**config.mk**
```make
export PLATFORM = asap7
export DESIGN_NAME = pc_sequencer
export DESIGN_NICKNAME = d
export VERILOG_FILES = /design/src/rtl/pc_sequencer.sv
export SDC_FILE = /design/constraint.sdc
export NUM_CORES = 1
export LEC_CHECK = 0
export BUFFER_PORTS_ARGS = -buffer_cell BUFx2_ASAP7_75t_R
export CAP_MARGIN = 20
export CORE_MARGIN = 3
export CORE_UTILIZATION = 55
export CORNER = BC
export DETAILED_ROUTE_END_ITERATION = 6
export MAX_ROUTING_LAYER = M5
export PLACE_DENSITY = 0.81
export SLEW_MARGIN = 40
export SYNTH_ARGS = -nofsm -noshare
export SYNTH_HDL_FRONTEND = slang
export SYNTH_SLANG_ARGS = --single-unit
```
**constraint.sdc**
```tcl
# times in ps, capacitances in fF
create_clock -name clk -period 620 [get_ports clk]
set_clock_uncertainty 10 [all_clocks]
set_input_delay 62 -clock clk [delete_from_list [all_inputs] [get_ports clk]]
set_output_delay 62 -clock clk [all_outputs]
set_load 10 [all_outputs]
```
**src/rtl/pc_sequencer.sv**
```systemverilog
// ---------------------------------------------------------------------------
// pc_sequencer
//   Fetch/issue sequencer for a 2-stage (FETCH -> EX/WB) core. Owns the fetch
//   PC, tracks the PC of the instruction in EX, squashes the wrong-path fetch
//   after a taken branch/jump, holds for multi-cycle EX ops, implements
//   halt/resume and counts retired instructions.
//
// Ports
//   clk          in   1     clock, all state on posedge
//   rst_n        in   1     synchronous active-low reset
//   stall_req    in   1     EX instruction needs another cycle
//   redirect_EX  in   1     EX instruction is a taken branch/jump
//   target_EX    in   PC_W  redirect target (word address)
//   halt_EX      in   1     EX instruction is a halt
//   resume       in   1     pulse, leave HALT
//   pc_fetch     out  PC_W  address presented to instruction RAM
//   pc_ex        out  PC_W  PC of the instruction in EX
//   ex_valid     out  1     EX instruction is real (0 = bubble)
//   ex_hold      out  1     combinational: stall_req & ex_valid
//   halted       out  1     1 while halted
//   instret      out  32    retired-instruction count
// ---------------------------------------------------------------------------
module pc_sequencer #(
    parameter int unsigned          PC_W     = 12,
    parameter logic [PC_W-1:0]      RESET_PC = '0
) (
    input  logic            clk,
    input  logic            rst_n,
    input  logic            stall_req,
    input  logic            redirect_EX,
    input  logic [PC_W-1:0] target_EX,
    input  logic            halt_EX,
    input  logic            resume,
    output logic [PC_W-1:0] pc_fetch,
    output logic [PC_W-1:0] pc_ex,
    output logic            ex_valid,
    output logic            ex_hold,
    output logic            halted,
    output logic [31:0]     instret
);

    localparam int unsigned CNT_W = 32;

    typedef enum logic [1:0] {
        ST_RUN    = 2'd0,
        ST_SQUASH = 2'd1,
        ST_HALT   = 2'd2
    } state_e;

    state_e             state_q,    state_d;
    logic [PC_W-1:0]    pc_fetch_q, pc_fetch_d;
    logic [PC_W-1:0]    pc_ex_q,    pc_ex_d;
    logic               ex_valid_q, ex_valid_d;
    logic               halted_q,   halted_d;
    logic [CNT_W-1:0]   instret_q,  instret_d;

    // Sequential fetch address; wraps modulo 2^PC_W.
    logic [PC_W-1:0]    pc_seq;
    assign pc_seq = pc_fetch_q + PC_W'(1);

    // State register with synchronous reset.
    always_ff @(posedge clk) begin
        if (!rst_n) begin
            state_q    <= ST_RUN;
            pc_fetch_q <= RESET_PC;
            pc_ex_q    <= RESET_PC;
            ex_valid_q <= 1'b0;
            halted_q   <= 1'b0;
            instret_q  <= '0;
        end else begin
            state_q    <= state_d;
            pc_fetch_q <= pc_fetch_d;
            pc_ex_q    <= pc_ex_d;
            ex_valid_q <= ex_valid_d;
            halted_q   <= halted_d;
            instret_q  <= instret_d;
        end
    end

    // Next-state logic.
    always_comb begin
        state_d    = state_q;
        pc_fetch_d = pc_fetch_q;
        pc_ex_d    = pc_ex_q;
        ex_valid_d = ex_valid_q;
        halted_d   = halted_q;
        instret_d  = instret_q;

        unique case (state_q)
            ST_RUN: begin
                if (!ex_valid_q) begin
                    // Bubble in EX: just advance the pipeline.
                    pc_ex_d    = pc_fetch_q;
                    pc_fetch_d = pc_seq;
                    ex_valid_d = 1'b1;
                end else if (stall_req) begin
                    // Multi-cycle EX op: everything holds, redirect/halt wait.
                end else begin
                    // Instruction leaves EX this cycle, so it retires.
                    instret_d = instret_q + CNT_W'(1);
                    if (halt_EX) begin
                        // pc_fetch already points at halt+1; keep it.
                        ex_valid_d = 1'b0;
                        halted_d   = 1'b1;
                        state_d    = ST_HALT;
                    end else if (redirect_EX) begin
                        // Drop the wrong-path fetch: one bubble.
                        pc_fetch_d = target_EX;
                        ex_valid_d = 1'b0;
                        state_d    = ST_SQUASH;
                    end else begin
                        pc_ex_d    = pc_fetch_q;
                        pc_fetch_d = pc_seq;
                        ex_valid_d = 1'b1;
                    end
                end
            end

            ST_SQUASH: begin
                // Target instruction is being fetched; move it into EX.
                pc_ex_d    = pc_fetch_q;
                pc_fetch_d = pc_seq;
                ex_valid_d = 1'b1;
                state_d    = ST_RUN;
            end

            ST_HALT: begin
                ex_valid_d = 1'b0;
                if (resume) begin
                    pc_ex_d    = pc_fetch_q;
                    pc_fetch_d = pc_seq;
                    ex_valid_d = 1'b1;
                    halted_d   = 1'b0;
                    state_d    = ST_RUN;
                end
            end

            default: begin
                state_d    = ST_RUN;
                ex_valid_d = 1'b0;
                halted_d   = 1'b0;
            end
        endcase
    end

    assign pc_fetch = pc_fetch_q;
    assign pc_ex    = pc_ex_q;
    assign ex_valid = ex_valid_q;
    assign halted   = halted_q;
    assign instret  = instret_q;

    // CPU keeps instruction_EX while a real instruction is stalling.
    assign ex_hold  = stall_req & ex_valid_q;

endmodule
```
==> summary.txt, run 1 <==
Gate power share: 0.190
vias in the first global route: 3328
Routed wire per std cell: 2.04 microns
floorplan die width: 15.2 microns
maximum clock path buffer count: 2
time the final worst path needs with I/O delays and setup: 279 ps
remaining global-route overflow: 0
Total Routing Usage GR: 0.0714
Root Buffer: BUFx2
commonest cells after routing, fill and taps aside: BUFx2 (88), INVx1 (65), DFFHQNx1 (60)
required time of the critical path: 646 ps
hold buffer count at cts: 0
unrepaired setup endpoints after global routing: false
clock network latency to the later pin of the worst-skew pair: 45 ps
synthesized net count: 400
Avg Inst Size Synth: 0.123 sq um
detailed router's first-iteration violation count: 65
portion of the clock cycle consumed by the worst path in the final layout: 0.451
post-cts sizing count: 0
Max Clock Freq: 3.58 GHz
number of buffers inserted by post-CTS setup repair: 0
count of synthesis-stage warnings from yosys: 1
deepest level of the CTS H-tree: 3
netlist area before placement: 47.0 sq um
library cells used by synthesis: 32
post-synthesis adder-cell area fraction: 0
Worst Max-Slew Pin Slew: 165 ps
CTS tree: done
final non-filler cell total: 520
Top-Level Pins: 77
critical path peak fanout: 24
clock-pin slew of the registers on the worst-case setup and hold paths: 20 ps
ratio of total power to cell area: 6050 mW/mm^2
number of vias after detailed routing: 3586
sw power: 0.0000978 W
placeable core area: 81.8 sq um
Starting Density: 0.575
routed wl M4: 129 microns
WL final: 1.06 mm
number of port buffers: 76
class of the most critical hold timing path: input port to flop
combinational family with the most area after synthesis: simple AND/OR/NAND/NOR gates
synthesized-area fraction occupied by ao, oa, aoi and oai cells: 0.153
die height: 15.2 microns
DRC violation count after routing: 0
clock group share of total power: 0.329
routed via count divided by cell count: 6.90
part of the Yosys area used for sequential elements: 0.372
Worst Path Class, Setup: flop to flop
leading cell type in the layout, fill and taps excluded: BUFx2
final max-slew violation count: 0
internal portion of total power: 0.000232 W
M2 routed wirelength after detailed routing: 387 microns
Final Hold Violating Endpoints: 0
Max Cap Viol: 0
antenna violation net count after detailed routing: 0
capturing element type of the critical path: flop
part of the power in registers: 0.481
clk sink count: 60
area share of and/or/nand/nor cells after synthesis: 0.317
first-pass GRT wire length: 1.64 mm
fraction of final layout cells with drive strength greater than 1: 0.361
number of buffers added by the clock tree synthesis step: 9
instance count of the mapped netlist: 382
Peak VDD IR: 0.00187 V
switching part of the total: 0.296
critical path data arrival time: 305 ps
number of inserted diodes: 0
total die area: 232 sq um
leakage power total: 34.4 nW
Post-DP HPWL: 834 microns
Sum Neg Setup Slack: 0 ps
Final Setup Violations: 0
final-stage net count: 468
Rel. slew slack: 0.485
largest net degree at the start of global routing: 59
layout overhead on the synthesized area: 16.1%
drt pass-1 iters: 4
xor-xnor portion of the synthesized cell area: 0.0660
Placement Rows: 33
final weighted congestion in routability-driven placement: 0.579
Placed Instances: 505
WL M3: 491 microns
number of synthesized register bits: 60
outcome: finished clean
Startpoint Class: flop
-- kinds of logic after synthesis --
family,Yosys count
XOR/XNOR,19
flip-flops,60
buffers and inverters,84
AO/OA/AOI/OAI,64
AND/OR/NAND/NOR,155
-- final timing paths --
kind                 end  slack, ps        start  cells after the start
min           state_q[0]         23  redirect_EX                      2
max reg2reg     pc_ex[1]        341   state_q[0]                      5
max             pc_ex[1]        341   state_q[0]                      5
min reg2reg  instret[31]         41  instret[31]                      3
-- sequential cells by signal (all words and copies together), names as in the netlist --
signal / flops
pc_fetch: 12
instret: 32
ex_valid: 1
state_q: 2
pc_ex: 12
halted: 1
-- critical path: stages, from the launching register on --
cell and delay, ps:
DFFHQNx1 53, OA211x2 39, AO21x1 42, AO21x1 74, NAND2x1 21, OA211x2 22
-- power groups by stage --
stage               combinational [W]  sequential [W]  clock (W)
finish                      0.0000626        0.000159   0.000109
CTS                         0.0000632        0.000159   0.000109
floorplan                   0.0000514        0.000164          0
detailed placement          0.0000631        0.000165          0
global placement            0.0000625        0.000165          0
global route                0.0000653        0.000159   0.000114
-- per-layer routing --
layer	global-route usage	part of all wire	up-vias
M1	-	-	1448
M2	0.115	0.36	1879
M3	0.103	0.46	203
M4	0.0290	0.12	56
M5	0.0221	0.050	0
M6	-	0	0
M7	-	0	-
-- area by class of cell --
| class | count | area, sq um |
|---|---|---|
| inverters | 65 | 2.84 |
| fillers | 473 | 27.2 |
| multi-input cells | 238 | 25.2 |
| repair buffers | 76 | 5.54 |
| flip-flops and latches | 60 | 17.5 |
| well taps | 66 | 1.92 |
| clock buffers | 15 | 1.57 |
-- per-stage QoR --
stage	worst slack (ps)	hold WS (ps)	util	instance area (sq um)	total power, W
floorplan	386	39.7	-	47.0	0.000215
global placement	334	40.7	0.648	53.0	0.000227
detailed placement	329	41.4	0.648	53.0	0.000228
CTS	344	21.5	0.667	54.6	0.000331
global route	332	20.1	0.667	54.6	0.000338
finish	341	23.1	0.667	54.6	0.000330
-- synthesized netlist by cell type --
| master | number | share of area |
|---|---|---|
| AND2x2 | 22 | 0.041 |
| AND2x4 | 2 | 0.0062 |
| AND3x1 | 18 | 0.033 |
| AND3x2 | 1 | 0.0022 |
| AND4x1 | 2 | 0.0043 |
| AND5x1 | 2 | 0.0050 |
| AO21x1 | 21 | 0.039 |
| AO22x1 | 5 | 0.014 |
| AO31x2 | 2 | 0.0099 |
| AO32x1 | 8 | 0.020 |
| AOI211x1 | 1 | 0.0037 |
| AOI21x1 | 5 | 0.012 |
| BUFx2 | 16 | 0.025 |
| BUFx3 | 2 | 0.0037 |
| BUFx6f | 1 | 0.0031 |
| DFFHQNx1 | 60 | 0.37 |
| INVx1 | 65 | 0.060 |
| NAND2x1 | 23 | 0.043 |
| NAND3x1 | 1 | 0.0034 |
| NOR2x1 | 8 | 0.015 |
| NOR3x1 | 3 | 0.010 |
| OA211x2 | 14 | 0.035 |
| OA21x2 | 3 | 0.0065 |
| OAI21x1 | 5 | 0.012 |
| OR2x2 | 9 | 0.017 |
| OR3x1 | 24 | 0.045 |
| OR3x4 | 1 | 0.0028 |
| OR4x1 | 22 | 0.048 |
| OR4x2 | 4 | 0.0099 |
| OR5x1 | 13 | 0.032 |
| XNOR2x1 | 4 | 0.015 |
| XNOR2x2 | 15 | 0.051 |
Power figures use the tool's default switching activity.
==> run 2, diff against run 1 <==
ABC_AREA = 1   (was default)
PLACE_DENSITY = 0.8   (was 0.81)
clock period = 280 ps   (was 620 ps; I/O delays follow)
==> run 2 against run 1 <==
Critical path depth is the same. Die area is 14% higher. Global-route usage up 0.45 points. Final cell count rose by 29%. Critical path type unchanged. Critical endpoint is now pc_fetch[8]. Largest power group unchanged. Highest routed layer unchanged.
==> summary.txt, run 2 <==
number of buffers added by the clock tree synthesis step: 9 (unchanged)
class of the most critical hold timing path: input port to flop (unchanged)
final critical-path setup slack: 45.6 ps (was 341 ps)
clock network latency to the later pin of the worst-skew pair: 46 ps (was 45 ps)
CTS tree: done (unchanged)
clk sink count: 60 (unchanged)
M2 routed wirelength after detailed routing: 473 microns (was 387 microns)
Final Setup Violations: 0 (unchanged)
final-stage net count: 612 (was 468)
number of vias after detailed routing: 4276 (was 3586)
library cells used by synthesis: 30 (was 32)
required time of the critical path: 305 ps (was 646 ps)
Rel. slew slack: 0.705 (was 0.485)
final max-slew violation count: 0 (unchanged)
commonest cells after routing, fill and taps aside: BUFx2 (104), NOR2x1 (94), INVx1 (78) (was BUFx2 (88), INVx1 (65), DFFHQNx1 (60))
critical path data arrival time: 260 ps (was 305 ps)
number of cells on the worst hold path: 4 (was 2)
sequence of cells on the critical path: NOR2x1 -> NAND2x1 -> OAI21x1 -> AO21x1 -> AOI21x1 (was OA211x2 -> AO21x1 -> AO21x1 -> NAND2x1 -> OA211x2)
detailed router's first-iteration violation count: 73 (was 65)
outcome: finished clean (unchanged)
ratio of total power to cell area: 11700 mW/mm^2 (was 6050 mW/mm^2)
leakage power total: 37.3 nW (was 34.4 nW)
Peak VDD IR: 0.00443 V (was 0.00187 V)
Final Hold Violating Endpoints: 0 (unchanged)
antenna violation net count after detailed routing: 0 (unchanged)
area share of the largest cell type after synthesis: 0.303 (was 0.372)
delay contributed by the slowest stage of the critical path: 67 ps (was 74 ps)
Sum Neg Setup Slack: 0 ps (unchanged)
cell types with the largest area share after synthesis: DFFHQNx1 (30%), NOR2x1 (14%), NAND2x1 (11%), AOI21x1 (7.3%), INVx1 (5.9%) (was DFFHQNx1 (37%), INVx1 (6.0%), XNOR2x2 (5.1%), OR4x1 (4.8%), OR3x1 (4.5%))
instance count of the mapped netlist: 502 (was 382)
routed wl M4: 166 microns (was 129 microns)
WL final: 1.27 mm (was 1.06 mm)
total power: 0.000786 W (was 0.000330 W)
netlist area before placement: 57.8 sq um (was 47.0 sq um)
capturing element type of the critical path: flop (unchanged)
Startpoint Class: flop (unchanged)
R2R depth: 5 (unchanged)
floorplan die width: 16.2 microns (was 15.2 microns)
unrepaired setup endpoints after global routing: false (unchanged)
Placement Rows: 37 (was 33)
proportion of register bits with asynchronous set or reset after synthesis: 0 (unchanged)
final weighted congestion in routability-driven placement: 0.627 (was 0.579)
final hold slack: 4.60 ps (was 23.1 ps)
largest net degree at the start of global routing: 27 (was 59)
Top-Level Pins: 77 (unchanged)
Max Clock Freq: 4.27 GHz (was 3.58 GHz)
predominant post-synthesis flop cell: DFFHQNx1 (unchanged)
top post-synthesis cells by count: NOR2x1 (94), INVx1 (78), NAND2x1 (73), DFFHQNx1 (60), AOI21x1 (36) (was INVx1 (65), DFFHQNx1 (60), OR3x1 (24), NAND2x1 (23))
remaining global-route overflow: 0 (unchanged)
layout overhead on the synthesized area: 16.5% (was 16.1%)
number of inserted diodes: 0 (unchanged)
routed via count divided by cell count: 6.35 (was 6.90)
Total Routing Usage GR: 0.0760 (was 0.0714)
leading cell type in the layout, fill and taps excluded: BUFx2 (unchanged)
critical path depth: 5 (unchanged)
Worst Max-Slew Pin Slew: 94.3 ps (was 165 ps)
DRC violation count after routing: 0 (unchanged)
synthesized net count: 520 (was 400)
count of synthesis-stage warnings from yosys: 1 (unchanged)
vias in the first global route: 3972 (was 3328)
portion of the clock cycle consumed by the worst path in the final layout: 0.837 (was 0.451)
placeable core area: 102 sq um (was 81.8 sq um)
die height: 16.2 microns (was 15.2 microns)
critical path peak fanout: 14 (was 24)
Avg Inst Size Synth: 0.115 sq um (was 0.123 sq um)
maximum clock path buffer count: 2 (unchanged)
number of flip-flops in the largest register: 32 (unchanged)
largest area contributor in the synthesized netlist: DFFHQNx1 (unchanged)
Root Buffer: BUFx2 (unchanged)
drt pass-1 iters: 4 (unchanged)
time the final worst path needs with I/O delays and setup: 234 ps (was 279 ps)
Post-DP HPWL: 1.04 mm (was 834 microns)
number of synthesized register bits: 60 (unchanged)
deepest level of the CTS H-tree: 3 (unchanged)
number of port buffers: 76 (unchanged)
Routed wire per std cell: 1.88 microns (was 2.04 microns)
post-cts sizing count: 0 (unchanged)
buffering stage count on the worst path with inverters included: 0 (unchanged)
final core occ: 0.660 (was 0.667)
WL M3: 585 microns (was 491 microns)
Starting Density: 0.567 (was 0.575)
clock-pin slew of the registers on the worst-case setup and hold paths: 25 ps (was 20 ps)
critical-path cell with the highest stage delay: DFFHQNx1 (was AO21x1)
cell with the most instances after synthesis: NOR2x1 (was INVx1)
total die area: 264 sq um (was 232 sq um)
part of the Yosys area used for sequential elements: 0.303 (was 0.372)
fraction of final layout cells with drive strength greater than 1: 0.287 (was 0.361)
kind of cell adding the most delay to the critical path: simple AND/OR/NAND/NOR gates (was compound AO/OA/AOI/OAI gates)
worst setup slack after placement: 50.6 ps (was 329 ps)
first-pass GRT wire length: 2.00 mm (was 1.64 mm)
Max Cap Viol: 0 (unchanged)
Worst Path Class, Setup: flop to flop (unchanged)
run 2: cell types whose count changed in the layout (fill, tap and decap cells not counted), moves of 16 or more:
cell     delta
AOI21x1    +31
BUFx2      +16
NAND2x1    +50
NOR2x1     +86
OAI21x1    +22
OR3x1      -24
OR4x1      -20
run 2: worst paths after layout:
path                     start           to  slack, ps
setup / recovery      ex_valid  pc_fetch[8]         46
hold / removal    target_EX[4]  pc_fetch[4]          5
setup reg to reg      ex_valid  pc_fetch[8]         46
hold reg to reg    instret[11]  instret[11]         34
run 2: kinds of logic after synthesis:
kind of cell,Yosys count,synth area share
flops,60,0.303
simple gates,233,0.379
compound gates,111,0.226
xor+xnor,1,0.00278
buf+inv,97,0.0888
run 2: routing by layer:
| metal | share of wire | vias to the layer above | GRT usage |
|---|---|---|---|
| M1 | - | 1760 | - |
| M2 | 0.37 | 2241 | 0.124 |
| M3 | 0.46 | 222 | 0.112 |
| M4 | 0.13 | 53 | 0.0348 |
| M5 | 0.032 | 0 | 0.0139 |
| M6 | 0 | 0 | - |
| M7 | 0 | - | - |
run 2: area by class of cell:
cell class,count,area [sq um]
multi-input combinational,345,35.1
fill,576,34.6
sequential,60,17.5
timing repair buffer,98,7.35
inverter,80,3.65
tap,74,2.16
clock buffer,13,1.31
clock inverter,3,0.219
run 2: power breakdown:
group          internal (W)  switching (W)
Combinational     0.0000608       0.000132
Clock              0.000109       0.000124
Sequential         0.000344      0.0000159
Total              0.000513       0.000272
run 2: what timing repair did:
action / CTS / global route
hold endpoints to repair: 13 / 0
setup buffers: 0 / 0
endpoints found under the setup margin: 0 / 0
hold buffers: 16 / 0
run 2: worst reg2reg max path: cells and delay by family (launching register included):
family             cells  stage delay, ps
AOI/OAI and AO/OA      3              63
and+or+nand+nor        2              84
DFF                    1              67
run 2: stage by stage:
stage	cell area, sq um	instances
2_1_floorplan	57.8	502
3_3_place_gp	64.6	641
3_5_place_dp	64.6	641
4_1_cts	67.3	673
5_1_grt	67.3	673
6_report	67.3	673
